**src/rtl/sp1_heap_alloc.sv**
```systemverilog
// Heap-allocation unit for the STG evaluator: hands out the current Hp as the
// base of an N-word block, then bumps Hp. If the block would cross HpLim, or
// Hp + N would wrap, the request fails and the sticky overflow flag is raised
// so that the sequencer can start GC.

// AW-bit adder that also returns the carry-out.
module sp1_adder #(
  parameter int W = 32
) (
  input  logic [W-1:0] a_i,
  input  logic [W-1:0] b_i,
  output logic [W-1:0] sum_o,
  output logic         carry_o
);
  assign {carry_o, sum_o} = a_i + b_i;
endmodule

// Unsigned a > b.
module sp1_comp_gt #(
  parameter int W = 32
) (
  input  logic [W-1:0] a_i,
  input  logic [W-1:0] b_i,
  output logic         gt_o
);
  assign gt_o = (a_i > b_i);
endmodule

module sp1_heap_alloc #(
  parameter int          AW       = 32,
  parameter int          NW       = 8,
  parameter logic [AW-1:0] HP_INIT  = '0,
  parameter logic [AW-1:0] LIM_INIT = {AW{1'b1}}
) (
  input  logic          clk,
  input  logic          rst,
  input  logic          req_valid,
  input  logic [NW-1:0] req_size,
  output logic          req_ready,
  output logic          rsp_valid,
  output logic [AW-1:0] rsp_base,
  output logic          rsp_ovf,
  input  logic          rsp_ready,
  input  logic          hp_set,
  input  logic [AW-1:0] hp_set_val,
  input  logic          lim_set,
  input  logic [AW-1:0] lim_set_val,
  output logic [AW-1:0] hp,
  output logic [AW-1:0] hplim,
  output logic          ovf_flag,
  output logic          busy
);

  localparam logic [1:0] IDLE = 2'd0;
  localparam logic [1:0] CALC = 2'd1;
  localparam logic [1:0] RESP = 2'd2;

  logic [1:0]    state_q, state_d;
  logic [AW-1:0] hp_q, hp_d;
  logic [AW-1:0] lim_q, lim_d;
  logic [NW-1:0] size_q, size_d;
  logic [AW-1:0] base_q, base_d;
  logic          rovf_q, rovf_d;
  logic          flag_q, flag_d;

  logic [AW-1:0] size_ext;
  logic [AW-1:0] end_addr;
  logic          carry;
  logic          past_lim;
  logic          ovf;

  assign size_ext = {{(AW-NW){1'b0}}, size_q};

  sp1_adder #(.W(AW)) u_add (
    .a_i     (hp_q),
    .b_i     (size_ext),
    .sum_o   (end_addr),
    .carry_o (carry)
  );

  // HpLim is exclusive, so end == HpLim still fits.
  sp1_comp_gt #(.W(AW)) u_gt (
    .a_i  (end_addr),
    .b_i  (lim_q),
    .gt_o (past_lim)
  );

  // A carry-out always fails, so Hp can never wrap around.
  assign ovf = carry | past_lim;

  // Set commands win over requests, so a request is refused while one is up.
  assign req_ready = (state_q == IDLE) & ~hp_set & ~lim_set;
  assign rsp_valid = (state_q == RESP);
  assign rsp_base  = base_q;
  assign rsp_ovf   = rovf_q;
  assign hp        = hp_q;
  assign hplim     = lim_q;
  assign ovf_flag  = flag_q;
  assign busy      = (state_q != IDLE);

  // Next-state logic for the IDLE -> CALC -> RESP handshake.
  always_comb begin
    state_d = state_q;
    hp_d    = hp_q;
    lim_d   = lim_q;
    size_d  = size_q;
    base_d  = base_q;
    rovf_d  = rovf_q;
    flag_d  = flag_q;
    case (state_q)
      IDLE: begin
        if (hp_set) begin
          hp_d   = hp_set_val;
          flag_d = 1'b0;
        end
        if (lim_set) lim_d = lim_set_val;
        if (req_valid && req_ready) begin
          size_d  = req_size;
          state_d = CALC;
        end
      end
      CALC: begin
        base_d = hp_q;
        rovf_d = ovf;
        if (ovf) flag_d = 1'b1;
        else     hp_d   = end_addr;
        state_d = RESP;
      end
      RESP: begin
        if (rsp_ready) state_d = IDLE;
      end
      default: state_d = IDLE;
    endcase
  end

  // State registers; reset drops any in-flight request without responding.
  always_ff @(posedge clk) begin
    if (rst) begin
      state_q <= IDLE;
      hp_q    <= HP_INIT;
      lim_q   <= LIM_INIT;
      size_q  <= '0;
      base_q  <= '0;
      rovf_q  <= 1'b0;
      flag_q  <= 1'b0;
    end else begin
      state_q <= state_d;
      hp_q    <= hp_d;
      lim_q   <= lim_d;
      size_q  <= size_d;
      base_q  <= base_d;
      rovf_q  <= rovf_d;
      flag_q  <= flag_d;
    end
  end

endmodule
```
**config.mk**
```make
export PLATFORM = ihp-sg13g2
export DESIGN_NAME = sp1_heap_alloc
export DESIGN_NICKNAME = d
export VERILOG_FILES = /design/src/rtl/sp1_heap_alloc.sv
export SDC_FILE = /design/constraint.sdc
export NUM_CORES = 1
export LEC_CHECK = 0
export BUFFER_PORTS_ARGS = -buffer_cell sg13g2_buf_4
export CAP_MARGIN = 10
export CORE_ASPECT_RATIO = 1.75
export CORE_MARGIN = 24
export CORE_UTILIZATION = 40
export DETAILED_ROUTE_END_ITERATION = 12
export HOLD_SLACK_MARGIN = 0.02
export SKIP_CTS_REPAIR_TIMING = 1
export SLEW_MARGIN = 30
export SYNTH_ARGS = -nofsm -noshare
export SYNTH_HDL_FRONTEND = slang
export SYNTH_SLANG_ARGS = --single-unit
```
**constraint.sdc**
```tcl
create_clock -name clk -period 5.2 [get_ports clk]
set_clock_uncertainty 0.1 [all_clocks]
set_input_delay 0.26 -clock clk [delete_from_list [all_inputs] [get_ports clk]]
set_output_delay 0.26 -clock clk [all_outputs]
set_load 0.01 [all_outputs]
```
==> metrics.txt, run 1 <==
net count reported at finish 1432; total power 2.21 mW; final worst setup slack 1.51 ns; cell taking the most area after synthesis dfrbpq_1; WL final 40600 um; Metal4 routed WL 2760 um; later-pin clock latency in the skew report 0.30 ns; crit-path most repeated cell nand4_1; Tap Cells 0; worst reg-to-reg path cell count 15; critical path's slowest cell nand4_1; most frequent cells in the layout 178 x buf_4, 174 x nand2_1, 111 x nand3_1, 108 x dfrbpq_1, 108 x tiehi; Fillers 2163; worst path required time 5.25 ns; Worst setup EP type register; routed wl Metal3 16800 um; fin crit share 70.9%; CP top delay family compound AO/OA/AOI/OAI gates; footprint of the multi-input gates 0.00764 mm2; CTS Buf Count 17; routed via count 8594; worst slew pin tran 0.571 ns; buffer and inverter count on the worst path 2; Starting Density 40.8%; worst slack at placement 1.59 ns; critical path depth in cells 15; # setup viols final 0; ranking of synthesized cells by area dfrbpq_1 37%, nand2_1 8.8%, nand3_1 7.0%, a21oi_1 6.7%, o21ai_1 6.3%; Peak VDD IR 4710 uV; Die Height 299 um; Metal2 Routed Length 21100 um; Critical Path Fanout Max 8; synth unique cells 36; GPL Wtd Cong 0.534; CTS tree built; flops & latches, synth 108; vias per cell 6.34; Syn Inst Count 1076; die extent in x 191 um; reg-to-reg slack, setup 1.51 ns; leakage power 1160 nW; largest net degree at the start of global routing 17; status complete, but fails checks; first-pass GRT wire length 60800 um; Syn-to-layout area delta 25.1%; DRC viols 0; Setup TNS 0 ns; Max Clock Freq 0.271 GHz; gr usage total 9.53%; Slew Limit Headroom 77.2%; CTS Root Cell buf_8; share of cells above drive strength 1 15.0%; vias in the first global route 8214; crit path time final 3.69 ns; Hold WS 0.0384 ns; Pins Over Slew Limit 0; RSZ-0062 raised after global routing false; core area 0.0351 mm2; first-pass detailed-route iteration total 5; CTS Sinks 108; HPWL Detailed 33500 um; max-fanout violation count 1; ANT nets after route 0; CTS clk-pin slew, worst paths 0.03 ns; Worst Setup Path Type register to register; Cell Pwr Density 123 mW/mm2; arrival time at the worst endpoint 3.74 ns; Synth top area share 36.9%; Yosys Warn Count 1; Worst setup SP type register; failing checks fanout limit; worst-path cell chain a22oi_1 > o21ai_1 > a21o_1 > nand4_1 > a21oi_2 > o21ai_1 > a221oi_1 > nand4_1 > or4_1 > or3_2 > nand4_1 > buf_1 > buf_1 > nand3_1 > a221oi_1; H-tree depth 4; Mean Syn Cell Area 13.3 um2; DR iter-0 viols 640; register area share after synthesis 36.9%; worst flop-to-flop path startpoint hp[0]$_SDFFE_PP0P_; worst setup path endpoint hp[13]$_SDFFE_PP0P_; I/O pin cnt 179; Inserted Diodes 0; row count 65; reg2reg end hp[13]$_SDFFE_PP0P_; Max clock buf depth 2; initial antenna violation count 0; Reg area 0.00529 mm2; WL/cell 30.0 um; hold crit path type input pin to register; port bufs 178; CP peak stage delay 0.48 ns; cell area after synthesis 0.0144 mm2; commonest non-fill, non-tap cell in the layout buf_4; Die Area 0.0571 mm2; grt total ovfl 0; Hold Vio Cnt, Final 0; MaxCap Viol Count 0; Worst setup startpoint hp[0]$_SDFFE_PP0P_
==> worst min-delay path, delay by kind of cell <==
kind | cells | cell delay, ns
AOI/OAI and AO/OA | 1 | 0.05
buffers and inverters | 1 | 0.06
and+or+nand+nor | 1 | 0.03
==> where the power goes <==
group          switching (mW)  total, mW  internal, mW
Sequential             0.0438       1.20          1.15
Combinational           0.161      0.293         0.132
Clock                   0.255      0.719         0.463
Total                   0.460       2.21          1.75
==> worst min path at each step <==
stage / end / cells after the start / slack (ns) / startpoint
4_1_cts: size_q[2]$_SDFFE_PP0P_ / 3 / -0.002 / req_size[2]
3_3_place_gp: rsp_base[10]$_SDFFE_PP0P_ / 2 / 0.19 / rsp_base[10]$_SDFFE_PP0P_
3_5_place_dp: rsp_base[10]$_SDFFE_PP0P_ / 2 / 0.19 / rsp_base[10]$_SDFFE_PP0P_
6_report: size_q[4]$_SDFFE_PP0P_ / 3 / 0.04 / req_size[4]
2_1_floorplan: ovf_flag$_SDFFE_PP0P_ / 2 / 0.20 / ovf_flag$_SDFFE_PP0P_
5_1_grt: hplim[31]$_SDFFE_PP1P_ / 3 / 0.02 / lim_set_val[31]
==> synthesized netlist by cell type (all sizes together) <==
library cell and instances:
a21o 16, a21oi 108, a221oi 24, a22oi 18, and2 14, and3 5
and4 7, buf 118, dfrbpq 108, inv 37, mux2 3, nand2 177
nand2b 10, nand3 111, nand3b 9, nand4 18, nor2 62, nor2b 7
nor3 45, nor4 13, o21ai 99, or2 15, or3 6, or4 4
tiehi 1, xnor2 30, xor2 11
==> final cells by class <==
class	instances	share of cell area, %
Clock buffer	17	4.17
Clock inverter	4	0.121
Tie cell	108	4.36
Sequential cell	108	29.5
Inverter	37	1.12
Multi-Input combinational cell	812	42.6
Timing Repair Buffer	270	18.2
==> cell families after synthesis <==
family	after synthesis	share of synthesized area [%]
and+or+nand+nor	503	30.3
AOI/OAI and AO/OA	265	18.4
buffers and inverters	155	9.86
DFF	108	36.9
xor gates and xnor gates	41	4.15
muxes	3	0.379
other	1	0.0506
==> metrics by stage <==
stage / cell area [um2] / utilization [%] / std cells
2_1_floorplan: 15100 / - / 1183
3_3_place_gp: 17200 / 48.8 / 1333
3_5_place_dp: 17200 / 48.8 / 1333
4_1_cts: 17900 / 51.0 / 1354
5_1_grt: 18000 / 51.1 / 1356
6_report: 18000 / 51.1 / 1356
==> layer usage <==
layer | share of wire (%) | GRT usage (%) | vias up
Metal3 | 41 | 13.6 | 380
Metal2 | 52 | 25.6 | 3961
Metal4 | 6.8 | 0.178 | 4
Metal5 | 0.098 | 0 | -
Metal1 | - | - | 4249
==> state kept, by name (all words and copies together) (netlist names) <==
name      cells
ovf_flag      1
hplim        32
rsp_base     32
hp           32
state_q       2
rsp_ovf       1
size_q        8
Power figures use the tool's default switching activity.
==> run 2: changes to the inputs <==
Clock period 5.2 ns to 3.7 ns, I/O delays scaled along.
==> run 2 against run 1 <==
  * The run still ends with fanout limit unresolved
  * Non-clock buffer count increased by 59
  * Via count increased by 1.1%
  * Count of clock-buffer cells in the layout unchanged
  * Die area unchanged
  * Global-route usage about the same
  * Sequential share of layout area decreased by 1.3 points
  * Final cell count increased by 4.4%
  * Clock power increased by 40%
  * Maximum frequency increased by 9.0%
  * Combinational power increased by 52%
  * First-iteration DRC count increased by 8.9%
  * Highest routed layer unchanged
==> metrics.txt, run 2 (synthesis results as in run 1) <==
status complete, but fails checks; failing checks fanout limit; initial antenna violation count 0; DRC viols 0; Worst Setup Path Type register to register; Tap Cells 0; Cell Pwr Density 167 mW/mm2; DR iter-0 viols 697; grt total ovfl 0; GPL Wtd Cong 0.536; WL/cell 29.2 um; Fillers 2108; Starting Density 40.8%; share of cells above drive strength 1 14.7%; routed via count 8690; net count reported at finish 1491; critical path depth in cells 14; Hold Vio Cnt, Final 0; Worst setup SP type register; commonest non-fill, non-tap cell in the layout buf_4; port bufs 178; vias in the first global route 8154; placed cell area 0.0173 mm2; reg-to-reg slack, setup 0.32 ns; cell area after layout 0.0188 mm2; CTS tree built; HPWL Detailed 34000 um; CTS Root Cell buf_8; footprint of the multi-input gates 0.00764 mm2; Die Area 0.0571 mm2; first-pass GRT wire length 60600 um; later-pin clock latency in the skew report 0.30 ns; Critical Path Fanout Max 8; Hold WS 0.0273 ns; vias per cell 6.14; worst reg-to-reg path cell count 14; I/O pin cnt 179; row count 65; Peak VDD IR 10100 uV; CTS Sinks 108; Slew Limit Headroom 76.8%; Setup TNS 0 ns; total power 3.14 mW; ANT nets after route 0; CTS clk-pin slew, worst paths 0.03 ns; crit path time final 3.38 ns; die extent in x 191 um; Syn-to-layout area delta 30.9%; CP top delay family simple AND/OR/NAND/NOR gates; most frequent cells in the layout 178 x buf_4, 174 x nand2_1, 111 x nand3_1, 108 x dfrbpq_1, 108 x tiehi; worst slew pin tran 0.582 ns; H-tree depth 4; worst path required time 3.77 ns; Max clock buf depth 2; Max Clock Freq 0.296 GHz; Worst setup EP type register; Inserted Diodes 0; CP peak stage delay 0.30 ns; WL final 41400 um; max-fanout violation count 1; worst-path cell chain and4_1 > and4_1 > nand4_1 > a21o_1 > a21oi_2 > xnor2_1 > a221oi_1 > nand4_1 > or4_1 > or3_1 > buf_1 > and2_1 > a221oi_1 > nor3_1; RSZ-0062 raised after global routing false; gr usage total 9.53%; largest net degree at the start of global routing 17; leakage power 1120 nW; Die Height 299 um; hold crit path type input pin to register; # setup viols final 0; core area 0.0351 mm2; Reg area 0.00529 mm2; Pins Over Slew Limit 0; first-pass detailed-route iteration total 5; critical path's slowest cell dfrbpq_1; fin crit share 91.5%; arrival time at the worst endpoint 3.46 ns; CTS Buf Count 17; MaxCap Viol Count 0; buffer and inverter count on the worst path 1; Hold Path Stages 3
==> run 2: changes by cell type in the layout (fill, tap and decap cells not counted), sizes merged <==
cell | before | now
buf | 285 | 300
dlygate4sd3 | 2 | 46
==> run 2: worst register-to-register path: stages (launching register included) <==
cell and delay (ns):
dfrbpq_1 0.30, and4_1 0.27, and4_1 0.20, nand4_1 0.15
a21o_1 0.29, a21oi_2 0.18, xnor2_1 0.11, a221oi_1 0.29
nand4_1 0.20, or4_1 0.26, or3_1 0.26, buf_1 0.18
and2_1 0.22, a221oi_1 0.19, nor3_1 0.06
==> run 2: metrics by stage <==
step / setup slack [ns] / std cells / utilization [%]
4_1_cts: 0.284 / 1368 / 51.3
2_1_floorplan: 1.05 / 1183 / -
3_3_place_gp: 0.343 / 1347 / 49.1
3_5_place_dp: 0.310 / 1347 / 49.1
5_1_grt: 0.121 / 1415 / 53.5
6_report: 0.316 / 1415 / 53.5
==> run 2: final cells by class <==
cell class / count / area share (%)
clock inverter: 4 / 0.116
sequential: 108 / 28.2
tie: 108 / 4.17
clock buffer: 17 / 3.99
multi-input combinational: 812 / 40.7
inverter: 37 / 1.07
timing repair buffer: 329 / 21.8
==> run 2: routing by layer <==
| layer | part of all wire [%] | GRT usage [%] | wire, um |
|---|---|---|---|
| Metal5 | 0.070 | 0 | 29 |
| Metal3 | 40 | 13.5 | 16700 |
| Metal4 | 5.9 | 0.371 | 2450 |
| Metal2 | 54 | 25.6 | 22200 |
==> run 2: report_power, final <==
group	switching [mW]	internal, mW	total, mW
clock network	0.356	0.651	1.01
logic	0.231	0.213	0.445
registers	0.0619	1.62	1.68
==> run 2: worst paths after layout <==
path	start	endpoint
setup / recovery	hp[19]$_SDFFE_PP0P_	hp[3]$_SDFFE_PP0P_
hold reg to reg	rsp_base[29]$_SDFFE_PP0P_	rsp_base[29]$_SDFFE_PP0P_
setup reg to reg	hp[19]$_SDFFE_PP0P_	hp[3]$_SDFFE_PP0P_
hold / removal	hp_set_val[2]	hp[2]$_SDFFE_PP0P_
==> run 3: changes to the inputs <==
Settings changed: CTS_BUF_LIST set to sg13g2_buf_16.
==> run 3 against run 2 <==
  * The flow still finishes with violations (fanout limit)
  * Via count down 2.5%
  * Register-to-register slack is essentially flat
  * Count of clock-buffer cells in the layout is the same
  * Flip-flop and latch count stayed put
  * Final area is 3.9% lower
  * Sequential share of layout area increased by 1.1 points
  * Setup slack gained 0.0023 ns
  * Critical path type unchanged
==> metrics.txt, run 3 (synthesis results as in run 1) <==
status complete, but fails checks; failing checks fanout limit; commonest non-fill, non-tap cell in the layout buf_4; Critical Path Fanout Max 8; DR iter-0 viols 682; final non-filler cell total 1369; Die Height 299 um; row count 65; worst reg-to-reg path cell count 14; WL final 40800 um; Syn-to-layout area delta 25.8%; largest net degree at the start of global routing 17; first-pass GRT wire length 60600 um; most frequent cells in the layout 178 x buf_4, 174 x nand2_1, 111 x nand3_1, 108 x dfrbpq_1, 108 x tiehi; MaxCap Viol Count 0; worst slack at placement 0.310 ns; HPWL Detailed 34000 um; hold path start req_size[6]; Hold WS 0.0385 ns; core area 0.0351 mm2; critical path's slowest cell dfrbpq_1; arrival time at the worst endpoint 3.38 ns; Fillers 2160; Worst Setup Path Type register to register; CTS Sinks 108; initial antenna violation count 0; first-pass detailed-route iteration total 5; CTS clk-pin slew, worst paths 0.03 ns; buffer and inverter count on the worst path 1; H-tree depth 4; gr usage total 9.51%; fin crit share 91.4%; Tap Cells 0; hold crit path type input pin to register; die extent in x 191 um; Slew Limit Headroom 76.4%; Max clock buf depth 2; worst path required time 3.70 ns; Max Clock Freq 0.296 GHz; final worst setup slack 0.318 ns; CTS Root Cell buf_16; Setup TNS 0 ns; Post-Place Cells 1347; grt total ovfl 0; Worst setup SP type register; CP top delay family simple AND/OR/NAND/NOR gates; CTS Buf Count 17; # setup viols final 0; Inserted Diodes 0; reg-to-reg slack, setup 0.32 ns; worst-path cell chain and4_1 > and4_1 > nand4_1 > a21o_1 > a21oi_2 > xnor2_1 > a221oi_1 > nand4_1 > or4_1 > or3_1 > buf_1 > and2_1 > a221oi_1 > nor3_1; net count reported at finish 1445; CTS tree built; Hold Path Stages 3; Die Area 0.0571 mm2; vias per cell 6.19; worst slew pin tran 0.592 ns; vias in the first global route 8167; worst flop-to-flop path startpoint hp[19]$_SDFFE_PP0P_; port bufs 178; DRC viols 0; I/O pin cnt 179; Peak VDD IR 14300 uV; ANT nets after route 0; share of cells above drive strength 1 15.2%; max-fanout violation count 1; GPL Wtd Cong 0.536; Worst setup EP type register; critical path depth in cells 14; Cell Pwr Density 173 mW/mm2; Hold Vio Cnt, Final 0; Pins Over Slew Limit 0; reg2reg end hp[3]$_SDFFE_PP0P_; Starting Density 40.8%; CP peak stage delay 0.30 ns; hold path endpoint size_q[6]$_SDFFE_PP0P_; later-pin clock latency in the skew report 0.22 ns; routed via count 8471; leakage power 1150 nW; crit path time final 3.38 ns; RSZ-0062 raised after global routing false; WL/cell 29.8 um
-- run 3: changes by cell type in the layout (fill, tap and decap cells not counted), sizes merged --
cell         before  now
dlygate4sd3      46    0
-- run 3: worst max-delay path by stage --
stage,slack [ns],end,start
final,0.32,hp[3]$_SDFFE_PP0P_,hp[19]$_SDFFE_PP0P_
after global routing,0.13,hp[1]$_SDFFE_PP0P_,hp[19]$_SDFFE_PP0P_
after CTS,0.28,hp[3]$_SDFFE_PP0P_,hp[0]$_SDFFE_PP0P_
after detailed placement,0.31,hp[2]$_SDFFE_PP0P_,hp[0]$_SDFFE_PP0P_
after global placement,0.34,hp[3]$_SDFFE_PP0P_,hp[0]$_SDFFE_PP0P_
after floorplan,1.05,hp[13]$_SDFFE_PP0P_,hp[19]$_SDFFE_PP0P_
-- run 3: worst min-delay path, cell delays in order --
cell     delay [ns]
buf_4          0.06
nand2_1        0.03
a21oi_1        0.05
-- run 3: report_power, final --
part | switching (mW) | internal [mW]
combinational | 0.225 | 0.187
clock | 0.355 | 0.666
sequential | 0.0616 | 1.62
-- run 3: per-stage QoR --
stage	cell area (um2)	utilization, %	power (mW)
final	18100	51.4	3.12
after global routing	18100	51.4	3.23
after CTS	18100	51.4	3.14
after detailed placement	17300	49.1	2.11
after global placement	17300	49.1	2.11
after floorplan	15100	-	1.92
-- run 3: layout make-up --
class / count / area, um2 / area share (%)
Inverter: 37 / 201 / 1.11
Clock inverter: 4 / 21.8 / 0.121
Tie cell: 108 / 784 / 4.34
Timing Repair Buffer: 283 / 3350 / 18.6
Multi-Input combinational cell: 812 / 7640 / 42.3
Sequential cell: 108 / 5290 / 29.3
Clock buffer: 17 / 771 / 4.27
-- run 3: metal layers --
layer / vias to the layer above / GRT usage, % / routed length [um]
Metal1: 4288 / - / -
Metal3: 328 / 13.5 / 16600
Metal5: - / 0 / 16
Metal4: 2 / 0.371 / 2520
Metal2: 3853 / 25.5 / 21700
